File: src/rtl/car_sensor_conditioner.sv
// car_sensor_conditioner
//   Front end for the traffic_light controller. It synchronises and debounces the two raw
//   car sensors. It latches each sensor into a sticky per-direction request that stays set
//   until that direction is granted green. It also counts the whole seconds each request
//   has been waiting, for the HEX display.
//
// Ports
//   CLOCK_50  in   1  system clock, rising edge
//   RESET     in   1  synchronous active-high reset
//   SW        in   2  raw car sensors [0]=North [1]=East (asynchronous, bouncing)
//   GRANT     in   2  controller green indication [0]=N [1]=E
//   REQ       out  2  sticky car requests to the controller
//   DEB       out  2  debounced sensor levels
//   TICK      out  1  one-cycle pulse every CNT_MAX clocks
//   WAIT_N    out  7  saturating seconds the North request has been pending
//   WAIT_E    out  7  saturating seconds the East request has been pending
module car_sensor_conditioner #(
  parameter int unsigned CNT_MAX  = 50_000_000,
  parameter int unsigned DEB_MAX  = 1_000_000,
  parameter int unsigned WAIT_MAX = 99
) (
  input  logic       CLOCK_50,
  input  logic       RESET,
  input  logic [1:0] SW,
  input  logic [1:0] GRANT,
  output logic [1:0] REQ,
  output logic [1:0] DEB,
  output logic       TICK,
  output logic [6:0] WAIT_N,
  output logic [6:0] WAIT_E
);

  localparam int unsigned DCW = (DEB_MAX > 1) ? $clog2(DEB_MAX) : 1;
  localparam int unsigned PCW = (CNT_MAX > 1) ? $clog2(CNT_MAX) : 1;
  localparam int unsigned WW  = 7;

  localparam logic [DCW-1:0] DEB_LAST = DCW'(DEB_MAX - 1);
  localparam logic [PCW-1:0] CNT_LAST = PCW'(CNT_MAX - 1);
  localparam logic [WW-1:0]  WAIT_SAT = WW'(WAIT_MAX);

  logic [1:0]     s1_q, s1_d;
  logic [1:0]     s2_q, s2_d;
  logic [1:0]     deb_q, deb_d;
  logic [DCW-1:0] dcnt_q [2];
  logic [DCW-1:0] dcnt_d [2];
  logic [1:0]     req_q, req_d;
  logic [PCW-1:0] pcnt_q, pcnt_d;
  logic           tick_q, tick_d;
  logic [WW-1:0]  wait_n_q, wait_n_d;
  logic [WW-1:0]  wait_e_q, wait_e_d;

  // Wait counter for one direction. The count clears on the same edge as the request
  // (grant) and only advances while the request is already registered. This keeps the
  // first increment 1..CNT_MAX clocks after REQ rises.
  function automatic logic [WW-1:0] next_wait(input logic [WW-1:0] cur,
                                               input logic          req,
                                               input logic          grant,
                                               input logic          tick);
    logic [WW-1:0] nxt;
    nxt = cur;
    if (!req || grant) begin
      nxt = '0;
    end else if (tick && (cur < WAIT_SAT)) begin
      nxt = cur + WW'(1);
    end
    return nxt;
  endfunction

  // Synchroniser, debouncer, request latch, prescaler and wait counters
  always_comb begin
    s1_d     = SW;
    s2_d     = s1_q;
    deb_d    = deb_q;
    dcnt_d   = dcnt_q;
    req_d    = req_q;
    pcnt_d   = pcnt_q;
    tick_d   = 1'b0;
    wait_n_d = wait_n_q;
    wait_e_d = wait_e_q;

    // A level is accepted only after DEB_MAX consecutive disagreeing samples
    for (int b = 0; b < 2; b++) begin
      if (s2_q[b] == deb_q[b]) begin
        dcnt_d[b] = '0;
      end else if (dcnt_q[b] == DEB_LAST) begin
        deb_d[b]  = s2_q[b];
        dcnt_d[b] = '0;
      end else begin
        dcnt_d[b] = dcnt_q[b] + DCW'(1);
      end
    end

    // Grant clears the request and takes priority over a present car
    for (int b = 0; b < 2; b++) begin
      if (GRANT[b]) begin
        req_d[b] = 1'b0;
      end else if (deb_q[b]) begin
        req_d[b] = 1'b1;
      end
    end

    // Free-running seconds prescaler
    if (pcnt_q == CNT_LAST) begin
      pcnt_d = '0;
      tick_d = 1'b1;
    end else begin
      pcnt_d = pcnt_q + PCW'(1);
    end

    wait_n_d = next_wait(wait_n_q, req_q[0], GRANT[0], tick_q);
    wait_e_d = next_wait(wait_e_q, req_q[1], GRANT[1], tick_q);
  end

  // State registers
  always_ff @(posedge CLOCK_50) begin
    if (RESET) begin
      s1_q      <= '0;
      s2_q      <= '0;
      deb_q     <= '0;
      dcnt_q[0] <= '0;
      dcnt_q[1] <= '0;
      req_q     <= '0;
      pcnt_q    <= '0;
      tick_q    <= 1'b0;
      wait_n_q  <= '0;
      wait_e_q  <= '0;
    end else begin
      s1_q      <= s1_d;
      s2_q      <= s2_d;
      deb_q     <= deb_d;
      dcnt_q[0] <= dcnt_d[0];
      dcnt_q[1] <= dcnt_d[1];
      req_q     <= req_d;
      pcnt_q    <= pcnt_d;
      tick_q    <= tick_d;
      wait_n_q  <= wait_n_d;
      wait_e_q  <= wait_e_d;
    end
  end

  assign REQ    = req_q;
  assign DEB    = deb_q;
  assign TICK   = tick_q;
  assign WAIT_N = wait_n_q;
  assign WAIT_E = wait_e_q;

endmodule

File: config.mk
export PLATFORM = asap7
export DESIGN_NAME = car_sensor_conditioner
export DESIGN_NICKNAME = d
export VERILOG_FILES = /design/src/rtl/car_sensor_conditioner.sv
export SDC_FILE = /design/constraint.sdc
export NUM_CORES = 1
export LEC_CHECK = 0
export BUFFER_PORTS_ARGS = -buffer_cell BUFx2_ASAP7_75t_R
export CORE_MARGIN = 0.5
export CORE_UTILIZATION = 40
export CORNER = BC
export CTS_CLUSTER_DIAMETER = 25
export DETAILED_ROUTE_END_ITERATION = 16
export PLACE_DENSITY = 0.67
export SKIP_LAST_GASP = 1
export SLEW_MARGIN = 20
export SYNTH_ARGS = -nofsm -noshare
export SYNTH_HDL_FRONTEND = slang
export SYNTH_SLANG_ARGS = --single-unit
File: constraint.sdc
# times in ps, capacitances in fF
create_clock -name CLOCK_50 -period 510 [get_ports CLOCK_50]
set_input_delay 51 -clock CLOCK_50 [delete_from_list [all_inputs] [get_ports CLOCK_50]]
set_output_delay 51 -clock CLOCK_50 [all_outputs]
set_load 0.5 [all_outputs]
==> flow_metrics.env, run 1 <==
export IMPL_synth_top_area_share_pct=46.6
export IMPL_end_kind="register"
export IMPL_worstMarginPinSlew_ps=102
export IMPL_dp_hpwl_um=556
export IMPL_worstSetupPathType="reg2reg"
export IMPL_path_cells="OR5x1 -> NOR2x1 -> AND4x1 -> NOR3x1 -> OA211x2"
export IMPL_cts_root_buf="BUFx4"
export IMPL_synth_xor_area_share_pct=4.89
export IMPL_gr_total_overflow=0
export IMPL_totalWireLength_um=789
export IMPL_io_pins=25
export IMPL_cap_violations=0
export IMPL_multiInputGateArea_um2=27.6
export IMPL_powerDensity_nw_per_um2=7550
export IMPL_fin_nets=437
export IMPL_p_total_uw=461
export IMPL_skew_ps=3.06
export IMPL_cp_data_required_time_ps=558
export IMPL_core_um2=136
export IMPL_synth_area_leaders="DFFHQNx1 (47%), AND3x1 (9.1%), NAND2x1 (7.4%)"
export IMPL_die_area_um2=164
export IMPL_timing_final_ws_setup_ps=264
export IMPL_p_int_uw=366
export IMPL_fin_area_um2=61.1
export IMPL_cts_sinks=89
export IMPL_finalSetupTns_ps=0
export IMPL_cts_setup_buffers=0
export IMPL_wl_m4_um=39
export IMPL_cts_buffer_depth=2
export IMPL_initialDrtViolationCount=80
export IMPL_track_usage_pct=6.22
export IMPL_arrival_ps=294
export IMPL_cts_made_buffers=9
export IMPL_regArea_um2=26.0
export IMPL_row_count=43
export IMPL_syn2layout_area_growth_pct=9.71
export IMPL_wl_m2_um=364
export IMPL_slowest_delay_ps=51
export IMPL_hold_class="in2reg"
export IMPL_yosysUniqueCellTypes=24
export IMPL_slew_violations=0
export IMPL_drc=0
export IMPL_htree_num_levels=3
export IMPL_grt_max_degree=22
export IMPL_grt_pass1_wl_um=1360
export IMPL_yosysWarnings=1
export IMPL_cts_repair_resized=0
export IMPL_comb_power_share_pct=1.7
export IMPL_crit_slowest_cell="OA211x2"
export IMPL_drtPass1Iterations=3
export IMPL_antenna_left=0
export IMPL_power_switching_uw=95.0
export IMPL_clock_latency_ps=48
export IMPL_gp_congestion=0.544
export IMPL_dieWidth_um=12.8
export IMPL_synth_nets=414
export IMPL_period_minus_slack_ps=246
export IMPL_wire_per_inst_um=1.51
export IMPL_synth_ff_latch_count=89
export IMPL_setup_viol=0
export IMPL_synth_comb_area_leader="simple AND/OR/NAND/NOR gates"
export IMPL_place_inst=506
export IMPL_fillers=645
export IMPL_die_y_um=12.8
export IMPL_p_sw_share_pct=20.6
export IMPL_max_vdd_ir_drop_mv=2.07
export IMPL_slew_headroom_pct=68.1
export IMPL_cts_hold_fix_buffers=0
export IMPL_synth_compound_area_share_pct=6.57
export IMPL_cts_tree="done"
export IMPL_pre_cts_ws_ps=258
export IMPL_leakage_nw=36.5
export IMPL_first_global_vias=3229
export IMPL_syn_area_per_cell_um2=0.137
export IMPL_yosys_area_share_adder_pct=0
export IMPL_start_util_pct=41.0
export IMPL_max_freq_mhz=4060
export IMPL_fin_util_pct=44.9
export IMPL_clockPowerShare_pct=41.0
export IMPL_via_per_inst=6.46
export IMPL_ys_seq_area_share_pct=46.6
export IMPL_path_delay_family="simple AND/OR/NAND/NOR gates"
export IMPL_synthSimpleGateAreaFrac_pct=38.0
export IMPL_syn_cell_area_um2=55.7
export IMPL_run_status="completed"
export IMPL_worstPathMaxFanout=20
export IMPL_synth_area_leader_cell="DFFHQNx1"
export IMPL_fin_hold_ws_ps=13.5
export IMPL_place_port_buffers=24
export IMPL_netlist_instances=408
export IMPL_antennaDiodeCount=0
export IMPL_placed_cell_area_um2=59.0
export IMPL_p_seq_share_pct=57.3
export IMPL_hold_violations=0
export IMPL_clk_pin_slew_ps=19
export IMPL_drive_above_1_share_pct=25.2
export IMPL_cp_num_buf_inv=0
export IMPL_vias=3373
export IMPL_layoutNonFillerInstCount=522
export IMPL_wl_m3_um=374
export IMPL_rsz0062_at_grt="no"
export IMPL_worst_setup_path_start_kind="register"
export IMPL_fin_crit_sh_pct=48.3
## final timing paths
| kind | slack (ps) | cells past startpoint | start | endpoint |
|---|---|---|---|---|
| max | 264 | 5 | dcnt_q[0] | dcnt_q[14] |
| min reg2reg | 32 | 1 | s1_q[1] | s2_q[1] |
| min | 14 | 2 | SW[1] | s1_q[1] |
| max reg2reg | 264 | 5 | dcnt_q[0] | dcnt_q[14] |
## cells in the final DEF, fill, tap and decap left out
cell type / instances
INVx5: 1
AOI21x1: 4
OR4x1: 18
OAI21x1: 17
OR3x1: 31
AND3x2: 1
BUFx4: 9
AND3x1: 58
AND4x1: 5
AOI211x1: 1
OA21x2: 1
BUFx2: 25
NOR3x1: 4
XNOR2x2: 6
AND2x4: 1
XOR2x2: 11
DFFHQNx1: 89
OA211x2: 8
INVx1: 29
BUFx12: 4
NOR2x1: 11
INVx3: 1
AND2x2: 20
OR2x2: 22
NAND2x1: 47
OR5x1: 11
AND5x1: 1
## power by group through the flow
stage / combinational [mW] / sequential, mW / clock, mW
finish: 0.00784 / 0.264 / 0.189
global route: 0.00831 / 0.264 / 0.200
CTS: 0.00796 / 0.264 / 0.192
detailed placement: 0.00789 / 0.275 / 0
global placement: 0.00787 / 0.275 / 0
floorplan: 0.00704 / 0.275 / 0
## sequential cells by signal (all words and copies together), names as in the netlist
name / flops
WAIT_E: 7
TICK: 1
DEB: 2
WAIT_N: 7
dcnt_q: 40
s2_q: 2
pcnt_q: 26
REQ: 2
s1_q: 2
## synth_stat cells
library cell and number:
OAI21x1 17, OA211x2 8, XNOR2x2 6, NOR2x1 11, OR3x1 31, INVx1 29
AND3x1 58, DFFHQNx1 89, AND5x1 1, AND4x1 5, BUFx6f 1, BUFx2 11
NOR3x1 4, AOI211x1 1, AND3x2 1, NAND2x1 47, XOR2x2 11, OR2x2 22
OR5x1 11, OA21x2 1, OR4x1 18, AND2x2 20, AOI21x1 4, AND2x4 1
## cells by family (layout without fill, tap and decap cells)
family                 count (synthesis)  count (layout)
AND/OR/NAND/NOR                      230             230
flip-flops                            89              89
buffers and inverters                 41              69
AO/OA/AOI/OAI                         31              31
XOR/XNOR                              17              17
## cell type report
cell class,count,share of cell area (%)
clock inverter,2,0.286
inverter,29,2.07
sequential,89,42.5
tap,86,4.10
timing repair buffer,24,2.86
clock buffer,14,3.15
multi-input combinational,278,45.1
## layer usage
metal / vias to the layer above / share of wire (%) / global-route usage [%]
M1: 1448 / - / -
M2: 1825 / 46 / 15.2
M3: 85 / 47 / 11.5
M4: 15 / 4.9 / 2.05
M5: 0 / 1.4 / 1.84
M6: 0 / 0 / 0
M7: - / 0 / 0
(Power assumes the default switching activity.)
==> run 2: changes to the inputs <==
==> constraint.sdc (replaced) <==
# times in ps, capacitances in fF
create_clock -name CLOCK_50 -period 250 [get_ports CLOCK_50]
set_input_delay 25 -clock CLOCK_50 [delete_from_list [all_inputs] [get_ports CLOCK_50]]
set_output_delay 25 -clock CLOCK_50 [all_outputs]
set_load 0.5 [all_outputs]
==> run 2 against run 1 <==
Via count up 2.8%; register-to-register slack worse by 240 ps; final area up 2.2%; sequential share of layout area down 0.91 points; sequential power up 100%; core utilization up 0.99 points; setup slack worse by 240 ps; non-clock buffer count up 19; global-route usage up 0.11 points; first-iteration DRC count down 15%; final cell count up 3.6%; largest power group unchanged; total power up 97%.
==> flow_metrics.env, run 2 (synthesis gave the netlist of run 1 again) <==
export IMPL_cap_violations=0
export IMPL_cts_setup_buffers=0
export IMPL_fin_area_um2=62.5
export IMPL_topRoutingLayerUsed="M5"
export IMPL_dieWidth_um=12.8
export IMPL_start_util_pct=41.0
export IMPL_cts_root_buf="BUFx4"
export IMPL_hold_class="in2reg"
export IMPL_worstMarginPinSlew_ps=56.7
export IMPL_row_count=43
export IMPL_skew_ps=3.23
export IMPL_r2r_cells=6
export IMPL_htree_num_levels=3
export IMPL_cp_data_required_time_ps=293
export IMPL_antenna_left=0
export IMPL_finalSetupTns_ps=0
export IMPL_clock_latency_ps=49
export IMPL_slew_violations=0
export IMPL_arrival_ps=267
export IMPL_fin_nets=456
export IMPL_vias=3467
export IMPL_track_usage_pct=6.33
export IMPL_max_freq_mhz=4480
export IMPL_totalWireLength_um=792
export IMPL_powerDensity_nw_per_um2=14500
export IMPL_placed_cell_area_um2=60.1
export IMPL_r2r_end="dcnt_q[39]"
export IMPL_wl_m4_um=41
export IMPL_wire_per_inst_um=1.46
export IMPL_worst_setup_path_start_kind="register"
export IMPL_place_port_buffers=24
export IMPL_syn2layout_area_growth_pct=12.1
export IMPL_hold_end="REQ[0]"
export IMPL_holdCritStartpoint="GRANT[0]"
export IMPL_hold_violations=0
export IMPL_layout_commonest_cell="DFFHQNx1"
export IMPL_drtPass1Iterations=3
export IMPL_cts_made_buffers=9
export IMPL_antennaDiodeCount=0
export IMPL_worstSetupPathType="reg2reg"
export IMPL_initialDrtViolationCount=68
export IMPL_drive_above_1_share_pct=28.4
export IMPL_wl_m3_um=368
export IMPL_largest_reg_flops=40
export IMPL_p_total_uw=908
export IMPL_gp_congestion=0.528
export IMPL_cts_sinks=89
export IMPL_period_minus_slack_ps=223
export IMPL_clk_pin_slew_ps=21
export IMPL_r2r_start="dcnt_q[21]"
export IMPL_setup_viol=0
export IMPL_leakage_nw=38.1
export IMPL_drc=0
export IMPL_reg_top3="dcnt_q: 40 flops, pcnt_q: 26 flops"
export IMPL_worstPathMaxFanout=7
export IMPL_rsz0062_at_grt="no"
export IMPL_most_common_layout_cells="DFFHQNx1 (89), AND3x1 (58), NAND2x1 (47)"
export IMPL_via_per_inst=6.41
export IMPL_slew_headroom_pct=82.3
export IMPL_r2r_slack_ps=27
export IMPL_regMostFlops="dcnt_q"
export IMPL_grt_pass1_wl_um=1370
export IMPL_hold_depth=4
export IMPL_fin_crit_sh_pct=89.3
export IMPL_cts_buffer_depth=2
export IMPL_die_y_um=12.8
export IMPL_core_um2=136
export IMPL_max_vdd_ir_drop_mv=3.79
export IMPL_wl_m2_um=369
export IMPL_fillers=668
export IMPL_cts_tree="done"
export IMPL_dp_hpwl_um=569
export IMPL_grt_max_degree=22
export IMPL_gr_total_overflow=0
export IMPL_run_status="completed"
export IMPL_end_kind="register"
export IMPL_die_area_um2=164
export IMPL_io_pins=25
export IMPL_cts_repair_resized=0
export IMPL_first_global_vias=3259
## run 2: cell types whose count changed in the layout (fill, tap and decap cells not counted), sizes merged
| cell | previous run | this run |
|---|---|---|
| INV | 31 | 32 |
| BUF | 38 | 56 |
## run 2: what timing repair did
| action | 4_1_cts | 5_1_grt |
|---|---|---|
| hold buffers | 7 | 0 |
| endpoints found under the setup margin | 0 | 0 |
| hold endpoints to repair | 6 | 0 |
## run 2: worst max-delay path by stage
stage               startpoint          to  cells after the start
floorplan           dcnt_q[20]  dcnt_q[36]                      6
finish              dcnt_q[21]  dcnt_q[39]                      6
CTS                 dcnt_q[21]  dcnt_q[37]                      6
global placement    dcnt_q[21]  dcnt_q[39]                      6
detailed placement  dcnt_q[21]  dcnt_q[37]                      6
global route        dcnt_q[21]  dcnt_q[39]                      6
## run 2: cell type report
cell class / count / area (µm²) / area share (%)
inverter: 29 / 1.27 / 2.03
sequential: 89 / 26.0 / 41.5
clock buffer: 13 / 1.57 / 2.52
timing repair buffer: 43 / 3.37 / 5.39
multi-input combinational: 278 / 27.6 / 44.1
clock inverter: 3 / 0.248 / 0.397
tap: 86 / 2.51 / 4.01
## run 2: power breakdown
group	internal, mW	switching, mW	total, mW
sequential	0.536	0.00246	0.538
combinational	0.0108	0.0105	0.0214
clock	0.162	0.186	0.348
## run 2: metal layers
layer | global-route usage [%] | vias up
M7 | 0 | -
M3 | 11.5 | 88
M4 | 2.57 | 20
M6 | 0 | 0
M1 | - | 1486
M5 | 1.79 | 0
M2 | 15.2 | 1873
## run 2: critical path, stage by stage, from the launching register on
cell,delay [ps]
DFFHQNx1,49
OR5x1,45
OR5x1,41
OR4x1,32
BUFx3,20
OAI21x1,10
AND3x2,21
## run 2: per-stage QoR
| stage | worst slack (ps) | hold slack (ps) | utilization, % | cells |
|---|---|---|---|---|
| floorplan | 17.7 | 27.2 | - | 408 |
| global placement | 24.9 | 33.5 | 44.2 | 518 |
| detailed placement | 22.9 | 33.4 | 44.2 | 518 |
| CTS | 27.3 | 3.62 | 45.9 | 541 |
| global route | 20.7 | 4.22 | 45.9 | 541 |
| finish | 26.7 | 4.04 | 45.9 | 541 |
==> run 3: changes to the inputs <==
--- a/config.mk
+++ b/config.mk
@@ -6,12 +6,11 @@
 export NUM_CORES = 1
 export LEC_CHECK = 0
 export BUFFER_PORTS_ARGS = -buffer_cell BUFx2_ASAP7_75t_R
-export CORE_MARGIN = 0.5
 export CORE_UTILIZATION = 40
 export CORNER = BC
 export CTS_CLUSTER_DIAMETER = 25
 export DETAILED_ROUTE_END_ITERATION = 16
-export PLACE_DENSITY = 0.67
+export PLACE_DENSITY = 0.7
 export SKIP_LAST_GASP = 1
 export SLEW_MARGIN = 20
 export SYNTH_ARGS = -nofsm -noshare
==> constraint.sdc (replaced) <==
# times in ps, capacitances in fF
create_clock -name CLOCK_50 -period 194 [get_ports CLOCK_50]
set_input_delay 19.4 -clock CLOCK_50 [delete_from_list [all_inputs] [get_ports CLOCK_50]]
set_output_delay 19.4 -clock CLOCK_50 [all_outputs]
set_load 0.5 [all_outputs]
==> run 3 against run 2 <==
The flow now finishes with violations (setup timing); final cell count increased by 15%; clock power is 18% higher; critical path depth increased by 1; critical endpoint is now pcnt_q[18]; largest cell class unchanged.
==> flow_metrics.env, run 3 (synthesis gave the netlist of run 1 again) <==
export IMPL_hold_end="WAIT_E[6]"
export IMPL_start_util_pct=40.8
export IMPL_finalSetupTns_ps=-171
export IMPL_row_count=43
export IMPL_topRoutingLayerUsed="M5"
export IMPL_r2r_start="pcnt_q[0]"
export IMPL_grt_max_degree=20
export IMPL_hold_depth=3
export IMPL_slew_headroom_pct=80.8
export IMPL_totalWireLength_um=937
export IMPL_clockPowerShare_pct=36.0
export IMPL_track_usage_pct=6.12
export IMPL_wl_m3_um=463
export IMPL_r2r_cells=7
export IMPL_die_y_um=13.8
export IMPL_via_per_inst=6.28
export IMPL_p_seq_share_pct=60.8
export IMPL_setup_viol=27
export IMPL_holdCritStartpoint="RESET"
export IMPL_regArea_um2=26.0
export IMPL_dieWidth_um=13.8
export IMPL_regMostFlops="dcnt_q"
export IMPL_gr_total_overflow=0
export IMPL_reg_top3="dcnt_q: 40 flops, pcnt_q: 26 flops"
export IMPL_antenna_left=0
export IMPL_slew_violations=0
export IMPL_antennaDiodeCount=0
export IMPL_dp_hpwl_um=687
export IMPL_cts_sinks=89
export IMPL_clk_pin_slew_ps=23
export IMPL_run_status="complete, but fails checks"
export IMPL_drive_above_1_share_pct=40.0
export IMPL_cts_root_buf="BUFx4"
export IMPL_worstPathMaxFanout=10
export IMPL_die_area_um2=191
export IMPL_layoutNonFillerInstCount=621
export IMPL_r2r_end="pcnt_q[18]"
export IMPL_drc=0
export IMPL_io_pins=25
export IMPL_drtPass1Iterations=4
export IMPL_layout_commonest_cell="DFFHQNx1"
export IMPL_fin_crit_sh_pct=106
export IMPL_largest_reg_flops=40
export IMPL_core_um2=137
export IMPL_r2r_slack_ps=-11
export IMPL_fin_nets=536
export IMPL_grt_pass1_wl_um=1580
export IMPL_place_port_buffers=24
export IMPL_p_int_uw=882
export IMPL_gp_congestion=0.556
export IMPL_cap_violations=0
export IMPL_p_sw_share_pct=22.7
export IMPL_worst_setup_path_start_kind="register"
export IMPL_period_minus_slack_ps=205
export IMPL_wl_m2_um=397
export IMPL_cts_made_buffers=9
export IMPL_leakage_nw=50.5
export IMPL_skew_ps=4.60
export IMPL_clock_latency_ps=49
export IMPL_powerDensity_nw_per_um2=16300
export IMPL_hold_violations=0
export IMPL_comb_power_share_pct=3.2
export IMPL_placed_cell_area_um2=66.0
export IMPL_vias=3898
export IMPL_multiInputGateArea_um2=27.9
export IMPL_power_switching_uw=258
export IMPL_initialDrtViolationCount=63
export IMPL_most_common_layout_cells="DFFHQNx1 (88), BUFx3 (83), AND3x1 (58)"
export IMPL_htree_num_levels=3
export IMPL_first_global_vias=3729
export IMPL_failed_checks="setup timing"
export IMPL_rsz0062_at_grt="yes"
export IMPL_max_freq_mhz=4880
export IMPL_fillers=688
export IMPL_end_kind="register"
export IMPL_worstMarginPinSlew_ps=61.5
export IMPL_syn2layout_area_growth_pct=25.4
export IMPL_arrival_ps=250
export IMPL_cp_data_required_time_ps=239
export IMPL_worstSetupPathType="reg2reg"
export IMPL_max_vdd_ir_drop_mv=4.69
export IMPL_fin_area_um2=69.9
export IMPL_hold_class="in2reg"
export IMPL_timing_final_ws_setup_ps=-10.9
export IMPL_place_inst=582
export IMPL_cts_buffer_depth=2
export IMPL_wl_m4_um=50
export IMPL_cts_tree="done"
export IMPL_wire_per_inst_um=1.51
==> run 3: cell count changes in the layout (fill, tap and decap cells not counted), sizes merged <==
cell,change
BUF,+79
INV,+1
==> run 3: worst max path at each step <==
stage,start,endpoint,slack (ps),cells past startpoint
2_1_floorplan,dcnt_q[20],dcnt_q[36],-38,6
3_3_place_gp,pcnt_q[7],pcnt_q[18],-14,5
3_5_place_dp,pcnt_q[7],pcnt_q[18],-17,5
4_1_cts,dcnt_q[24],dcnt_q[37],-8,6
5_1_grt,dcnt_q[24],dcnt_q[37],-14,6
6_report,pcnt_q[0],pcnt_q[18],-11,7
==> run 3: power groups by stage <==
stage | Combinational, mW | Clock [mW] | Sequential [mW]
2_1_floorplan | 0.0192 | 0 | 0.722
3_3_place_gp | 0.0288 | 0 | 0.721
3_5_place_dp | 0.0291 | 0 | 0.721
4_1_cts | 0.0349 | 0.417 | 0.693
5_1_grt | 0.0384 | 0.435 | 0.693
6_report | 0.0367 | 0.411 | 0.693
==> run 3: critical path, stage by stage (launching register included) <==
cell	delay (ps)
DFFHQNx1	40
OR5x1	40
BUFx3	20
NOR3x1	12
AND5x1	31
NOR2x1	17
BUFx6f	20
AND2x2	17
==> run 3: what timing repair did <==
action	in CTS	in global routing
pin swaps	10	12
hold buffers	9	0
gates resized for setup	1	7
hold endpoints to repair	7	0
setup buffers	7	6
setup endpoints to repair	26	39
gates cloned	0	2
==> run 3: cell type report <==
type | instances | share of cell area (%)
Clock buffer | 12 | 1.86
Inverter | 29 | 1.82
Multi-Input combinational cell | 278 | 39.9
Tap cell | 86 | 3.59
Sequential cell | 89 | 37.2
Timing Repair Buffer | 123 | 15.2
Clock inverter | 4 | 0.459
==> run 3: stage by stage <==
step / total power [mW] / util (%) / hold WS (ps) / worst slack, ps
global placement: 0.750 / 48.3 / 32.9 / -14.2
floorplan: 0.742 / - / 21.6 / -38.3
finish: 1.14 / 51.1 / 2.36 / -10.9
detailed placement: 0.750 / 48.3 / 33.3 / -17.2
CTS: 1.15 / 50.4 / 0.201 / -8.23
global route: 1.17 / 51.1 / 1.51 / -13.5
==> run 3: metal layers <==
layer  track usage, %  vias up
M3               12.7      141
M6                  0        0
M5               2.43        0
M2               13.4     2090
M7                  0        -
M4               1.36       21
M1                  -     1646
